===== src/rtl/pmic_pkg.sv =====
// pmic_pkg: shared types and helpers for the PMIC power sequencer.
//   state_e     - sequencer state codes (3 bits, exposed on o_state)
//   FAULT_*     - fault cause codes (exposed on o_faultCode)
//   highest_set - index of the most significant set bit of an 8-bit vector
//   lowest_set  - index of the least significant set bit of an 8-bit vector
package pmic_pkg;

  typedef enum logic [2:0] {
    ST_IDLE       = 3'd0,
    ST_RAMP       = 3'd1,
    ST_SETTLE     = 3'd2,
    ST_RUN        = 3'd3,
    ST_SHUTDOWN   = 3'd4,
    ST_RETRY_WAIT = 3'd5,
    ST_FAULT      = 3'd6
  } state_e;

  localparam logic [1:0] FAULT_NONE    = 2'd0;
  localparam logic [1:0] FAULT_TIMEOUT = 2'd1;
  localparam logic [1:0] FAULT_DROPOUT = 2'd2;

  function automatic logic [2:0] highest_set(input logic [7:0] vec);
    logic [2:0] idx;
    idx = '0;
    for (int i = 0; i < 8; i++) begin
      if (vec[i]) idx = 3'(i);
    end
    return idx;
  endfunction

  function automatic logic [2:0] lowest_set(input logic [7:0] vec);
    logic [2:0] idx;
    idx = '0;
    for (int i = 7; i >= 0; i--) begin
      if (vec[i]) idx = 3'(i);
    end
    return idx;
  endfunction

endpackage


===== src/rtl/seq_timer.sv =====
// seq_timer: shared down-counting delay timer for the power sequencer.
//   clk   - sequencer clock
//   reset - synchronous active-high reset (count to zero)
//   load  - restart the delay; the count is loaded with delay-1
//   delay - length of the delay in cycles (one bit wider than the counter so
//           that delays up to twice the largest parameter can be expressed)
//   tc    - terminal count: high during the last cycle of the delay
module seq_timer #(
  parameter int W = 8
) (
  input  logic         clk,
  input  logic         reset,
  input  logic         load,
  input  logic [W:0]   delay,
  output logic         tc
);

  logic [W-1:0] cnt_q, cnt_d;

  always_comb begin
    cnt_d = cnt_q;
    if (load) begin
      cnt_d = W'(delay - (W+1)'(1));
    end else if (cnt_q != '0) begin
      cnt_d = cnt_q - W'(1);
    end
  end

  always_ff @(posedge clk) begin
    if (reset) cnt_q <= '0;
    else       cnt_q <= cnt_d;
  end

  assign tc = (cnt_q == '0);

endmodule


===== src/rtl/power_sequencer.sv =====
// power_sequencer: ordered power-up / reverse-order power-down of the PMIC
// supply stages, with ramp timeout, dropout detection and bounded retries.
//   i_clk, i_reset      - slow clock, synchronous active-high reset
//   i_enable            - level: 1 = power up, 0 = orderly power down
//   i_stageGood         - per-stage rail-good (bit 0 = first stage)
//   i_clearFault        - pulse, leaves FAULT
//   o_stageEnable       - registered regulator enables
//   o_allUp / o_fault   - in RUN / in FAULT
//   o_state             - current state code
//   o_faultStage/Code   - most recent fault stage and cause
//   o_retryCount        - retries used in the current power-up attempt
//
// state       | meaning
// IDLE        | all off, waiting for i_enable
// RAMP        | stage k enabled, waiting for its rail-good
// SETTLE      | stage k good, waiting SETTLE_DELAY before the next stage
// RUN         | all stages up
// SHUTDOWN    | disabling stages highest-first, SHUTDOWN_DELAY apart
// RETRY_WAIT  | all off after a fault, waiting RETRY_DELAY before retrying
// FAULT       | retries exhausted, waiting for i_clearFault
module power_sequencer
  import pmic_pkg::*;
#(
  parameter int STAGES         = 3,
  parameter int ENABLE_TIMEOUT = 1000,
  parameter int SETTLE_DELAY   = 100,
  parameter int SHUTDOWN_DELAY = 50,
  parameter int RETRY_DELAY    = 2000,
  parameter int MAX_RETRIES    = 3
) (
  input  logic              i_clk,
  input  logic              i_reset,
  input  logic              i_enable,
  input  logic [STAGES-1:0] i_stageGood,
  input  logic              i_clearFault,
  output logic [STAGES-1:0] o_stageEnable,
  output logic              o_allUp,
  output logic [2:0]        o_state,
  output logic              o_fault,
  output logic [2:0]        o_faultStage,
  output logic [1:0]        o_faultCode,
  output logic [3:0]        o_retryCount
);

  localparam int MAX_A   = (ENABLE_TIMEOUT > SETTLE_DELAY) ? ENABLE_TIMEOUT : SETTLE_DELAY;
  localparam int MAX_B   = (SHUTDOWN_DELAY > RETRY_DELAY) ? SHUTDOWN_DELAY : RETRY_DELAY;
  localparam int MAX_DLY = (MAX_A > MAX_B) ? MAX_A : MAX_B;
  localparam int TW      = $clog2(MAX_DLY) + 1;
  localparam int DW      = TW + 1;
  localparam logic [2:0]        LAST_STAGE  = 3'(STAGES - 1);
  localparam logic [3:0]        RETRY_LIMIT = 4'(MAX_RETRIES);
  localparam logic [STAGES-1:0] ONE_HOT0    = STAGES'(1);

  state_e            state_q, state_d;
  logic [2:0]        k_q, k_d;
  logic [STAGES-1:0] en_q, en_d;
  logic [1:0]        code_q, code_d;
  logic [2:0]        fstage_q, fstage_d;
  logic [3:0]        retry_q, retry_d;
  logic              pend_q, pend_d;
  logic              all_up_q, all_up_d;
  logic              fault_q, fault_d;

  logic              tmr_load, tmr_tc, step;
  logic [DW-1:0]     tmr_dly;
  logic [STAGES-1:0] qual, drop, en_hi_clr;
  logic              good_k;
  logic              sd_req, sd_flt;
  logic [1:0]        sd_code;
  logic [2:0]        sd_stage;

  seq_timer #(.W(TW)) u_timer (
    .clk   (i_clk),
    .reset (i_reset),
    .load  (tmr_load),
    .delay (tmr_dly),
    .tc    (tmr_tc)
  );

  always_comb begin
    state_d  = state_q;
    k_d      = k_q;
    en_d     = en_q;
    code_d   = code_q;
    fstage_d = fstage_q;
    retry_d  = retry_q;
    pend_d   = pend_q;
    step     = 1'b0;
    sd_req   = 1'b0;
    sd_flt   = 1'b0;
    sd_code  = FAULT_NONE;
    sd_stage = '0;

    // Stages already qualified: below k while ramping, up to k once k is good.
    qual = '0;
    for (int i = 0; i < STAGES; i++) begin
      qual[i] = (3'(i) < k_q) || ((3'(i) == k_q) && (state_q != ST_RAMP));
    end
    drop      = qual & en_q & ~i_stageGood;
    good_k    = |(i_stageGood & (ONE_HOT0 << k_q));
    en_hi_clr = en_q & ~(ONE_HOT0 << highest_set(8'(en_q)));

    case (state_q)
      ST_IDLE: begin
        if (i_enable) begin
          k_d     = '0;
          en_d    = ONE_HOT0;
          state_d = ST_RAMP;
        end
      end
      ST_RAMP: begin
        if (|drop) begin
          sd_req = 1'b1; sd_flt = 1'b1;
          sd_code = FAULT_DROPOUT; sd_stage = lowest_set(8'(drop));
        end else if (!good_k && tmr_tc) begin
          sd_req = 1'b1; sd_flt = 1'b1;
          sd_code = FAULT_TIMEOUT; sd_stage = k_q;
        end else if (!i_enable) begin
          sd_req = 1'b1;
        end else if (good_k) begin
          state_d = ST_SETTLE;
        end
      end
      ST_SETTLE: begin
        if (|drop) begin
          sd_req = 1'b1; sd_flt = 1'b1;
          sd_code = FAULT_DROPOUT; sd_stage = lowest_set(8'(drop));
        end else if (!i_enable) begin
          sd_req = 1'b1;
        end else if (tmr_tc) begin
          if (k_q < LAST_STAGE) begin
            k_d     = k_q + 3'd1;
            en_d    = en_q | (ONE_HOT0 << k_d);
            state_d = ST_RAMP;
          end else begin
            retry_d = '0;
            state_d = ST_RUN;
          end
        end
      end
      ST_RUN: begin
        if (|drop) begin
          sd_req = 1'b1; sd_flt = 1'b1;
          sd_code = FAULT_DROPOUT; sd_stage = lowest_set(8'(drop));
        end else if (!i_enable) begin
          sd_req = 1'b1;
        end
      end
      ST_SHUTDOWN: begin
        if (tmr_tc) begin
          if (en_q != '0) begin
            en_d = en_hi_clr;
            step = 1'b1;
          end else begin
            pend_d = 1'b0;
            if (!pend_q) begin
              retry_d = '0;
              state_d = ST_IDLE;
            end else if (retry_q < RETRY_LIMIT) begin
              retry_d = retry_q + 4'd1;
              state_d = ST_RETRY_WAIT;
            end else begin
              state_d = ST_FAULT;
            end
          end
        end
      end
      ST_RETRY_WAIT: begin
        if (tmr_tc) begin
          if (i_enable) begin
            k_d     = '0;
            en_d    = ONE_HOT0;
            state_d = ST_RAMP;
          end else begin
            retry_d = '0;
            state_d = ST_IDLE;
          end
        end
      end
      ST_FAULT: begin
        en_d = '0;
        if (i_clearFault) begin
          retry_d  = '0;
          code_d   = FAULT_NONE;
          fstage_d = '0;
          state_d  = ST_IDLE;
        end
      end
      default: state_d = ST_IDLE;
    endcase

    if (sd_req) begin
      state_d = ST_SHUTDOWN;
      en_d    = en_hi_clr;
      pend_d  = sd_flt;
      if (sd_flt) begin
        code_d   = sd_code;
        fstage_d = sd_stage;
      end
    end

    // Once the last enable is gone the wait covers both the final step gap
    // and the post-off delay, so it is loaded as twice the step delay.
    tmr_load = (state_d != state_q) || step;
    case (state_d)
      ST_RAMP:       tmr_dly = DW'(ENABLE_TIMEOUT);
      ST_SETTLE:     tmr_dly = DW'(SETTLE_DELAY);
      ST_SHUTDOWN:   tmr_dly = (en_d == '0) ? DW'(2 * SHUTDOWN_DELAY) : DW'(SHUTDOWN_DELAY);
      ST_RETRY_WAIT: tmr_dly = DW'(RETRY_DELAY);
      default:       tmr_dly = DW'(1);
    endcase

    all_up_d = (state_d == ST_RUN);
    fault_d  = (state_d == ST_FAULT);
  end

  always_ff @(posedge i_clk) begin
    if (i_reset) begin
      state_q  <= ST_IDLE;
      k_q      <= '0;
      en_q     <= '0;
      code_q   <= FAULT_NONE;
      fstage_q <= '0;
      retry_q  <= '0;
      pend_q   <= 1'b0;
      all_up_q <= 1'b0;
      fault_q  <= 1'b0;
    end else begin
      state_q  <= state_d;
      k_q      <= k_d;
      en_q     <= en_d;
      code_q   <= code_d;
      fstage_q <= fstage_d;
      retry_q  <= retry_d;
      pend_q   <= pend_d;
      all_up_q <= all_up_d;
      fault_q  <= fault_d;
    end
  end

  assign o_stageEnable = en_q;
  assign o_allUp       = all_up_q;
  assign o_state       = state_q;
  assign o_fault       = fault_q;
  assign o_faultStage  = fstage_q;
  assign o_faultCode   = code_q;
  assign o_retryCount  = retry_q;

endmodule

===== config.mk =====
export PLATFORM = asap7
export DESIGN_NAME = power_sequencer
export DESIGN_NICKNAME = d
export VERILOG_FILES = /design/src/rtl/pmic_pkg.sv /design/src/rtl/seq_timer.sv /design/src/rtl/power_sequencer.sv
export SDC_FILE = /design/constraint.sdc
export NUM_CORES = 1
export LEC_CHECK = 0
export ABC_AREA = 1
export BUFFER_PORTS_ARGS = -buffer_cell BUFx4_ASAP7_75t_R
export CAP_MARGIN = 15
export CORE_UTILIZATION = 61
export CORNER = WC
export DETAILED_ROUTE_END_ITERATION = 12
export HOLD_SLACK_MARGIN = 15.0
export PLACE_DENSITY = 0.89
export RECOVER_POWER = 50
export SLEW_MARGIN = 20
export SYNTH_ARGS = -nofsm -noshare
export SYNTH_HDL_FRONTEND = slang
export SYNTH_SLANG_ARGS = --single-unit
export TNS_END_PERCENT = 100

===== constraint.sdc =====
# times in ps, capacitances in fF
create_clock -name i_clk -period 1020 [get_ports i_clk]
set_input_delay 102 -clock i_clk [delete_from_list [all_inputs] [get_ports i_clk]]
set_output_delay 102 -clock i_clk [all_outputs]
set_load 1 [all_outputs]

Yosys cells after proc, flatten, opt, wreduce, memory -nomap -nowiden
Index checks and enable logic that the tools add are counted.
{ "classes": {"n_div": 0, "n_shift": 3, "addsub": 4, "bitwise": 7, "n_reduce_logical": 26, "muxes": 88, "eq_ne": 28, "n_lt_le_gt_ge": 5, "multipliers": 0} }
{ "op_table": {"columns": ["operator", "n"], "rows": [
  ["3-bit two-way mux", 39],
  ["4-bit two-way mux", 11],
  ["11-bit one-hot mux with 4 select lines", 1],
  ["12-bit two-way mux", 2],
  ["2-bit != test, second input constant", 11],
  ["3-bit one-hot mux with 7 select lines", 1],
  ["3-bit equality test, second input constant", 6],
  ["2-bit two-way mux", 9],
  ["1-bit two-way mux", 17],
  ["4-bit one-hot mux with 4 select lines", 1],
  ["3-bit one-hot mux with 5 select lines", 1],
  ["3-bit AND", 4],
  ["3-bit by 2-bit equality test with 1-bit output, second input constant", 4],
  ["12-bit logical NOT", 1],
  ["12-bit nonzero test", 1],
  ["11-bit by 1-bit subtractor with 12-bit output, second input constant", 1],
  ["12-bit by 1-bit subtractor with 12-bit output, second input constant", 1],
  ["11-bit AND reduction", 1],
  ["3-bit logical NOT", 3],
  ["3-bit one-hot mux with 3 select lines", 1],
  ["1-bit by 3-bit left shift with 3-bit output, first input constant", 3],
  ["7-bit two-way mux", 1],
  ["3-bit by 1-bit equality test with 1-bit output, second input constant", 2],
  ["1-bit by 3-bit less-than comparator with 1-bit output, first input constant", 2],
  ["other kinds (25)", 37]
]} }
{ "word_totals": {"ram_bits": 0, "word_cells": 171, "mem_bits_ro": 0, "n_memories": 0, "latchBits": 0, "ff_bits": 33, "inputBits": 7} }

Longest topological paths before layout
Gate-level depths: netlist (run 1).
{ "logic_depth": {"depth_word": 14, "ltp_mapped": 21} }

By module
Synthesis (run 1) repeated with hierarchy kept, for this count alone.
{ "hier_totals": {"cells_unflattened": 367, "area_unflattened_um2": 42.967} }
{ "modules_own_cells": {"columns": ["mod", "seq_area_each_um2", "area_per_inst_um2", "instances", "cells_each"], "rows": [
  ["power_sequencer", 6.124, 28.227, 1, 252],
  ["seq_timer", 3.499, 14.740, 1, 115]
]} }

Worst setup path before layout (run 1)
OpenSTA, ideal clock, no wires.
{ "synth_timing": {"kind": "register to register", "startpoint": "register u_timer.cnt_q[9]", "endpoint": "register u_timer.cnt_q[5]", "stages_incl_launch_ff": 17, "required_ps": 990.1, "arrival_ps": 738.6, "synth_period_minus_slack_ps": 768.5, "path_slack_ps": 251.5, "path_buffers": 0, "path_cell_list": "DFFHQNx1 -> NAND2x2 -> NOR2x1 -> NAND3x1 -> NOR2x1 -> NAND2x1 -> AOI21x1 -> AOI21x1 -> NOR2x1 -> OAI21x1 -> NAND2x1 -> NAND2x2 -> NOR2x2 -> NAND2x2 -> NOR2x2 -> XOR2x2 -> NOR2x1"} }
{ "synth_via": {"elab_chain_len": 11, "elab_cells_between_ends": 36} }
{ "synth_rtl": {"columns": ["element", "line_no", "source"], "rows": [
  ["from (decl)", "seq_timer.sv:18", "logic [W-1:0] cnt_q, cnt_d;"],
  ["from (signal assigned)", "seq_timer.sv:31", "else cnt_q <= cnt_d;"],
  ["12-bit logical NOT", "seq_timer.sv:34", "assign tc = (cnt_q == '0);"],
  ["3-bit two-way mux / 1-bit logical AND (equally long branches)", "power_sequencer.sv:130, power_sequencer.sv:115", null],
  ["3-bit two-way mux / 1-bit two-way mux (equally long branches)", "power_sequencer.sv:128, power_sequencer.sv:115", null],
  ["3-bit two-way mux / 1-bit two-way mux (equally long branches)", "power_sequencer.sv:125, power_sequencer.sv:112", null],
  ["3-bit one-hot mux with 5 select lines / 1-bit one-hot mux with 2 select lines (equally long branches)", "power_sequencer.sv:103", "case (state_q)"],
  ["3-bit two-way mux", "power_sequencer.sv:192", "if (sd_req) begin"],
  ["3-bit logical NOT", "power_sequencer.sv:208", "ST_SHUTDOWN: tmr_dly = (en_d == '0) ? DW'(2 * SHUTDOWN_DELAY) : DW'(SHUTDOWN_DELAY);"],
  ["7-bit two-way mux", "power_sequencer.sv:208", null],
  ["11-bit one-hot mux with 4 select lines", "power_sequencer.sv:205", "case (state_d)"],
  ["11-bit by 1-bit subtractor with 12-bit output", "seq_timer.sv:23", "cnt_d = W'(delay - (W+1)'(1));"],
  ["12-bit two-way mux", "seq_timer.sv:22", "if (load) begin"]
]} }
Parallel ways exist; a longest one is shown, timed or not.
A chain may end at the register's enable or synchronous reset.

Worst setup path in the final report (run 1)
{ "layout_timing": {"startpoint": "register state_q[1], in the netlist o_state[1]", "endpoint": "register u_timer.cnt_q[11]"} }
{ "layout_via": {"elab_chain_len": 14, "elab_cells_between_ends": 51} }
{ "layout_rtl": {"columns": ["element", "line_no", "source"], "rows": [
  ["from (decl)", "power_sequencer.sv:54", "state_e state_q, state_d;"],
  ["from (signal assigned)", "power_sequencer.sv:229", "state_q <= state_d;"],
  ["3-bit by 1-bit != test with 1-bit output", "power_sequencer.sv:97", "qual[i] = (3'(i) < k_q) || ((3'(i) == k_q) && (state_q != ST_RAMP));"],
  ["1-bit logical AND", "power_sequencer.sv:97", null],
  ["1-bit logical OR", "power_sequencer.sv:97", null],
  ["3-bit AND (2 in a row)", "power_sequencer.sv:99", "drop = qual & en_q & ~i_stageGood;"],
  ["3-bit OR reduction", "power_sequencer.sv:112, power_sequencer.sv:125, power_sequencer.sv:142", null],
  ["3-bit two-way mux (tied with other cells)", "power_sequencer.sv:125", "if (|drop) begin"],
  ["3-bit one-hot mux with 5 select lines / 1-bit one-hot mux with 2 select lines (equally long branches)", "power_sequencer.sv:103", null],
  ["3-bit two-way mux", "power_sequencer.sv:192", null],
  ["3-bit logical NOT", "power_sequencer.sv:208", null],
  ["7-bit two-way mux", "power_sequencer.sv:208", null],
  ["11-bit one-hot mux with 4 select lines", "power_sequencer.sv:205", null],
  ["11-bit by 1-bit subtractor with 12-bit output", "seq_timer.sv:23", null],
  ["12-bit two-way mux", "seq_timer.sv:22", null]
]} }
Parallel ways exist; a longest one is shown, timed or not.

==> results.ini, run 1 <==
[floorplan]
start_util_pct = 62.1
row_count = 31
io_pins = 24
die_h_um = 10.5
die_x_um = 10.5
die_area_um2 = 110
core-area_um2 = 70.5

[drt]
m2_length_um = 282
first_pass_iters = 4
via_per_inst = 6.58
routed_wl_um = 795
route.m4.wl_um = 57
drcViolationCount = 0
antenna_left = 0
dr_wl_m3_um = 432
detail_route.iter0.violations = 68
wl_per_cell_um = 1.69
vias = 3092

[setup_path]
critical_path.max_fanout = 10
end_kind = flop
worstPathCellList = INVx1, AND3x1, INVx1, NOR3x1, NAND2x1, OAI21x1, NOR2x1, AOI21x1, NAND2x1, AOI21x1, NAND2x1, NAND2x2, NOR2x2, NAND2x2, NOR2x2, INVx4, NOR3x1, AOI21x1
critical_path_class = reg -> reg
cpMaxStageDelayCell = DFFHQNx1
arrival_ps = 988
required_ps = 1074
crit_family = simple AND/OR/NAND/NOR gates
path_buf_inv = 3
max_stage_delay_ps = 147
cp-start-kind = flop

[timing]
relSlewSlack_pct = 32.2
timing.final.crit_share_pct = 91.6
setup_viol = 0
setup_ws_ps = 86.2
tightest_slew_ps = 217
finalCriticalPeriod_ps = 934
drv_slew = 0
fin_setup_tns_ps = 0
rsz0062_at_grt = false
finalClockSkew_ps = 7.82
hold_viol_final = 0
max_freq_mhz = 1070

[layout]
area_growth_pct = 7.43
final_nets = 415
stdcell_area_um2 = 47.0
antenna_cells = 0
fill_cells = 390
drive_gt1_share_pct = 20.3

[cts]
cts_tree = done
cts_setup_buffers = 0
clockBufferDepth = 2
cts_sinks = 33
clk_pin_slew_ps = 44
postCtsHoldBufs = 0
cts_buffers = 5
ctsResizeCount = 0
cts_root_buffer = BUFx2
clk_latency_ps = 76
cts_max_level = 2

[yosys]
synth_cell_types = 32
synth_area_leaders = DFFHQNx1 22%, NAND2x1 13%, NOR2x1 9.8%, AOI21x1 7.5%, NAND3x1 7.3%
avgSynthCellArea_um2 = 0.112
ys_seq_area_share_pct = 22.0
synth-seq-cells = 33
ys_top_cells_by_count = 66 x NAND2x1, 56 x INVx1, 49 x NOR2x1
syn_nets = 399
synth_top_cell_by_area = DFFHQNx1
postSynthCellCount = 392
synth_most_common_cell = NAND2x1
synth_top_area_share_pct = 22.0
synth_async_sr_flop_share_pct = 0
yosysWarningCount = 1
dominantRegCellSynth = DFFHQNx1
syn_area_um2 = 43.8

[pwr]
p_per_area_mw_per_mm2 = 5420
ir_drop_uv = 1770
fin_total_pwr_mw = 0.255
leakagePower_nw = 570

[grt]
grt.total_usage_pct = 9.28
grt_pass1_vias = 3012
grt_overflow = 0
grt_max_degree = 21
grt_pass1_wl_mm = 1.33

[placed_design]
io_buffers = 23
gp_congestion = 0.604
dpl_cell_area_um2 = 46.7
dp_hpwl_um = 681
place_ws_ps = 120

[status]
status = finished clean

[min_path]
hp-class = in -> reg

[job]
drv_cap = 0

==> cells in the final DEF (no fill, tap or decap), types with 8 or more instances in the layout <==
master    instances
NAND2x1          66
INVx1            59
NOR2x1           50
DFFHQNx1         33
AOI21x1          28
OAI21x1          27
BUFx4            23
NAND3x1          20
AND2x2           19
AND3x1           17
OA21x2            9
NOR3x1            8
AO21x1            8
==> path summary, 6_finish.rpt <==
kind                                              startpoint                              to  slack [ps]  cells past startpoint
worst min-delay path                                 i_reset      o_faultStage[1]$_SDFF_PP0_          53                      2
worst max-delay path                   o_state[1]$_SDFF_PP0_  u_timer.cnt_q[11]$_SDFFE_PP0P_          86                     18
worst max register to register         o_state[1]$_SDFF_PP0_  u_timer.cnt_q[11]$_SDFFE_PP0P_          86                     18
worst min register to register  o_retryCount[3]$_SDFFE_PP0P_    o_retryCount[3]$_SDFFE_PP0P_          95                      2
==> kinds of logic (layout without fill, tap and decap cells) <==
family                    after synthesis  in the layout  share of synthesized area (%)
DFF                                    33             33                           22.0
and+or+nand+nor                       199            199                           46.4
xor gates and xnor gates                5              5                           1.83
AOI/OAI and AO/OA                      78             78                           20.1
buffers and inverters                  77             93                           9.69
==> power by group <==
| group | switching (mW) | leakage (nW) | internal [mW] |
|---|---|---|---|
| combinational | 0.120 | 475 | 0.0684 |
| clock | 0.00942 | 7.54 | 0.00604 |
| sequential | 0.00801 | 86.9 | 0.0426 |
==> per-stage QoR <==
stage / util (%) / hold slack [ps] / std cells
floorplan: - / 97.4 / 392
global placement: 66.2 / 94.8 / 463
detailed placement: 66.2 / 94.9 / 463
CTS: 67.0 / 52.3 / 470
global route: 66.7 / 47.5 / 470
finish: 66.7 / 52.7 / 470
==> area by class of cell <==
cell class,count,area [µm²],area share [%]
repair buffers,23,2.35,4.99
clock buffers,7,0.554,1.18
inverters,63,2.84,6.04
multi-input cells,282,29.9,63.5
flip-flops and latches,33,9.62,20.5
well taps,62,1.81,3.84
==> state kept, by name, summed over array words and instances, names as in the netlist <==
signal,cells
u_timer.cnt_q,12
o_faultStage,3
k_q,3
o_fault,1
o_allUp,1
pend_q,1
o_retryCount,4
o_state,3
o_faultCode,2
o_stageEnable,3
==> metal layers <==
layer	share of wire, %	track usage [%]
M3	54	21.0
M6	0	0
M7	0	0
M4	7.2	1.62
M5	2.8	2.45
M2	35	19.5
==> worst reg2reg max path, stage delays in order (launching register included) <==
cell      delay, ps
DFFHQNx1        147
INVx1           100
AND3x1           87
INVx1            28
NOR3x1           26
NAND2x1          33
OAI21x1          36
NOR2x1           27
AOI21x1          53
NAND2x1          27
AOI21x1          85
NAND2x1          47
NAND2x2          40
NOR2x2           33
NAND2x2          31
NOR2x2           44
INVx4            27
NOR3x1           22
AOI21x1          21
No activity file was read; power rests on OpenSTA's default activity.
==> run 2, diff against run 1 <==
==> constraint.sdc (replaced) <==
# times in ps, capacitances in fF
create_clock -name i_clk -period 1020 [get_ports i_clk]
set_input_delay 102 -clock i_clk [delete_from_list [all_inputs] [get_ports i_clk]]
set_output_delay 102 -clock i_clk [all_outputs]
set_load 10 [all_outputs]
==> results.ini, run 2 (synthesized netlist as in run 1, its figures left out) <==
[status]
status = finished clean  ; unchanged

[setup_path]
cpMaxStageDelayCell = DFFHQNx1  ; unchanged
arrival_ps = 988  ; about the same
critical_path.max_fanout = 10  ; unchanged
critical_path_class = reg -> reg  ; unchanged
max_stage_delay_ps = 147  ; about the same
cp-startpoint = o_state[1]$_SDFF_PP0_  ; unchanged
crit_family = simple AND/OR/NAND/NOR gates  ; unchanged
required_ps = 1074  ; about the same
cp-start-kind = flop  ; unchanged
end_kind = flop  ; unchanged
path_buf_inv = 3  ; unchanged
r2r-start = o_state[1]$_SDFF_PP0_  ; unchanged
worstPathCellList = INVx1, AND3x1, INVx1, NOR3x1, NAND2x1, OAI21x1, NOR2x1, AOI21x1, NAND2x1, AOI21x1, NAND2x1, NAND2x2, NOR2x2, NAND2x2, NOR2x2, INVx4, NOR3x1, AOI21x1  ; unchanged

[drt]
detail_route.iter0.violations = 64  ; was 68
drcViolationCount = 0  ; unchanged
vias = 3087  ; was 3092
routed_wl_um = 795  ; unchanged
wl_per_cell_um = 1.69  ; unchanged
first_pass_iters = 4  ; unchanged
antenna_left = 0  ; unchanged
via_per_inst = 6.57  ; was 6.58

[timing]
rsz0062_at_grt = false  ; unchanged
whs_ps = 52.6  ; was 52.7 ps
relSlewSlack_pct = 32.1  ; was 32.2%
drv_slew = 0  ; unchanged
setup_viol = 0  ; unchanged
setup_ws_ps = 86.2  ; about the same
tightest_slew_ps = 217  ; about the same
fin_setup_tns_ps = 0  ; unchanged
finalCriticalPeriod_ps = 934  ; about the same
hold_viol_final = 0  ; unchanged
max_freq_mhz = 1070  ; about the same
finalClockSkew_ps = 7.66  ; was 7.82 ps
timing.final.crit_share_pct = 91.5  ; was 91.6%

[floorplan]
die_area_um2 = 110  ; unchanged
io_pins = 24  ; unchanged
start_util_pct = 62.1  ; unchanged
die_h_um = 10.5  ; unchanged
core-area_um2 = 70.5  ; unchanged
row_count = 31  ; unchanged
die_x_um = 10.5  ; unchanged

[pwr]
internal_power_mw = 0.116  ; was 0.117 mW
ir_drop_uv = 1800  ; was 1770 µV
sw_frac_of_total_pct = 55.1  ; was 53.9%
combPwrFrac_pct = 74.6  ; was 74.1%
leakagePower_nw = 544  ; was 570 nW
p_per_area_mw_per_mm2 = 5600  ; was 5420 mW/mm²
seq_power_share_pct = 19.4  ; was 19.9%
p_switching_mw = 0.144  ; was 0.137 mW
clockPowerShare_pct = 5.9  ; was 6.1%

[cts]
clk_pin_slew_ps = 44  ; about the same
cts_root_buffer = BUFx2  ; unchanged
cts_setup_buffers = 0  ; unchanged
postCtsHoldBufs = 0  ; unchanged
cts_sinks = 33  ; unchanged
cts_buffers = 5  ; unchanged
cts_max_level = 2  ; unchanged
cts_tree = done  ; unchanged
ctsResizeCount = 0  ; unchanged
clk_latency_ps = 76  ; about the same
clockBufferDepth = 2  ; unchanged

[min_path]
hp-class = in -> reg  ; unchanged
min_from = i_reset  ; unchanged

[grt]
grt_pass1_wl_mm = 1.33  ; unchanged
grt.total_usage_pct = 9.28  ; unchanged
grt_overflow = 0  ; unchanged
grt_max_degree = 21  ; unchanged
grt_pass1_vias = 3012  ; unchanged

[layout]
layoutNonFillerInstCount = 470  ; unchanged
final_cell_mix = 66 x NAND2x1, 59 x INVx1, 50 x NOR2x1  ; unchanged
largest_reg_flops = 12  ; unchanged
drive_gt1_share_pct = 20.3  ; unchanged
largest_register = u_timer.cnt_q  ; unchanged
final_nets = 415  ; unchanged
antenna_cells = 0  ; unchanged
final_common_cell = NAND2x1  ; unchanged
finalCoreUtilization_pct = 66.1  ; was 66.7%
area_growth_pct = 6.49  ; was 7.43%

[placed_design]
post-place-cells = 463  ; unchanged
gp_congestion = 0.604  ; unchanged
dp_hpwl_um = 681  ; unchanged
io_buffers = 23  ; unchanged
place_ws_ps = 120  ; unchanged

[job]
drv_cap = 0  ; unchanged

==> run 2: metrics by stage <==
step | power (mW) | area [µm²]
3_5_place_dp | 0.248 | 46.7
6_report | 0.261 | 46.6
4_1_cts | 0.263 | 47.2
5_1_grt | 0.271 | 46.6
3_3_place_gp | 0.244 | 46.7
2_1_floorplan | 0.231 | 43.8
==> run 2: path summary, 6_finish.rpt <==
kind | cells after the start | end | slack (ps)
setup / recovery | 18 | u_timer.cnt_q[11]$_SDFFE_PP0P_ | 86
setup reg to reg | 18 | u_timer.cnt_q[11]$_SDFFE_PP0P_ | 86
hold / removal | 2 | o_faultStage[1]$_SDFF_PP0_ | 53
hold reg to reg | 2 | o_retryCount[3]$_SDFFE_PP0P_ | 95
==> run 2: final cells by class <==
type / count / area, µm²
fill: 398 / 23.9
clock buffer: 7 / 0.554
timing repair buffer: 23 / 1.94
sequential: 33 / 9.62
tap: 62 / 1.81
inverter: 63 / 2.84
multi-input combinational: 282 / 29.9
==> run 2: power groups by stage <==
stage	Sequential [mW]	Clock [mW]	Combinational, mW
floorplan	0.0486	0	0.182
global placement	0.0527	0	0.192
detailed placement	0.0527	0	0.195
CTS	0.0513	0.0155	0.196
global route	0.0512	0.0167	0.203
finish	0.0507	0.0154	0.195
==> run 2: worst reg2reg max path, stage delays in order (launching register included) <==
cell      delay [ps]
DFFHQNx1         147
INVx1            100
AND3x1            87
INVx1             28
NOR3x1            26
NAND2x1           33
OAI21x1           36
NOR2x1            27
AOI21x1           53
NAND2x1           27
AOI21x1           85
NAND2x1           47
NAND2x2           40
NOR2x2            33
NAND2x2           31
NOR2x2            44
INVx4             27
NOR3x1            22
AOI21x1           21
==> run 2: metal layers <==
metal / vias up / track usage (%) / routed length [µm]
M1: 1269 / - / -
M2: 1618 / 19.5 / 279
M3: 171 / 21.0 / 430
M4: 29 / 1.62 / 61
M5: 0 / 2.45 / 22
M6: 0 / 0 / 0
M7: - / 0 / 0
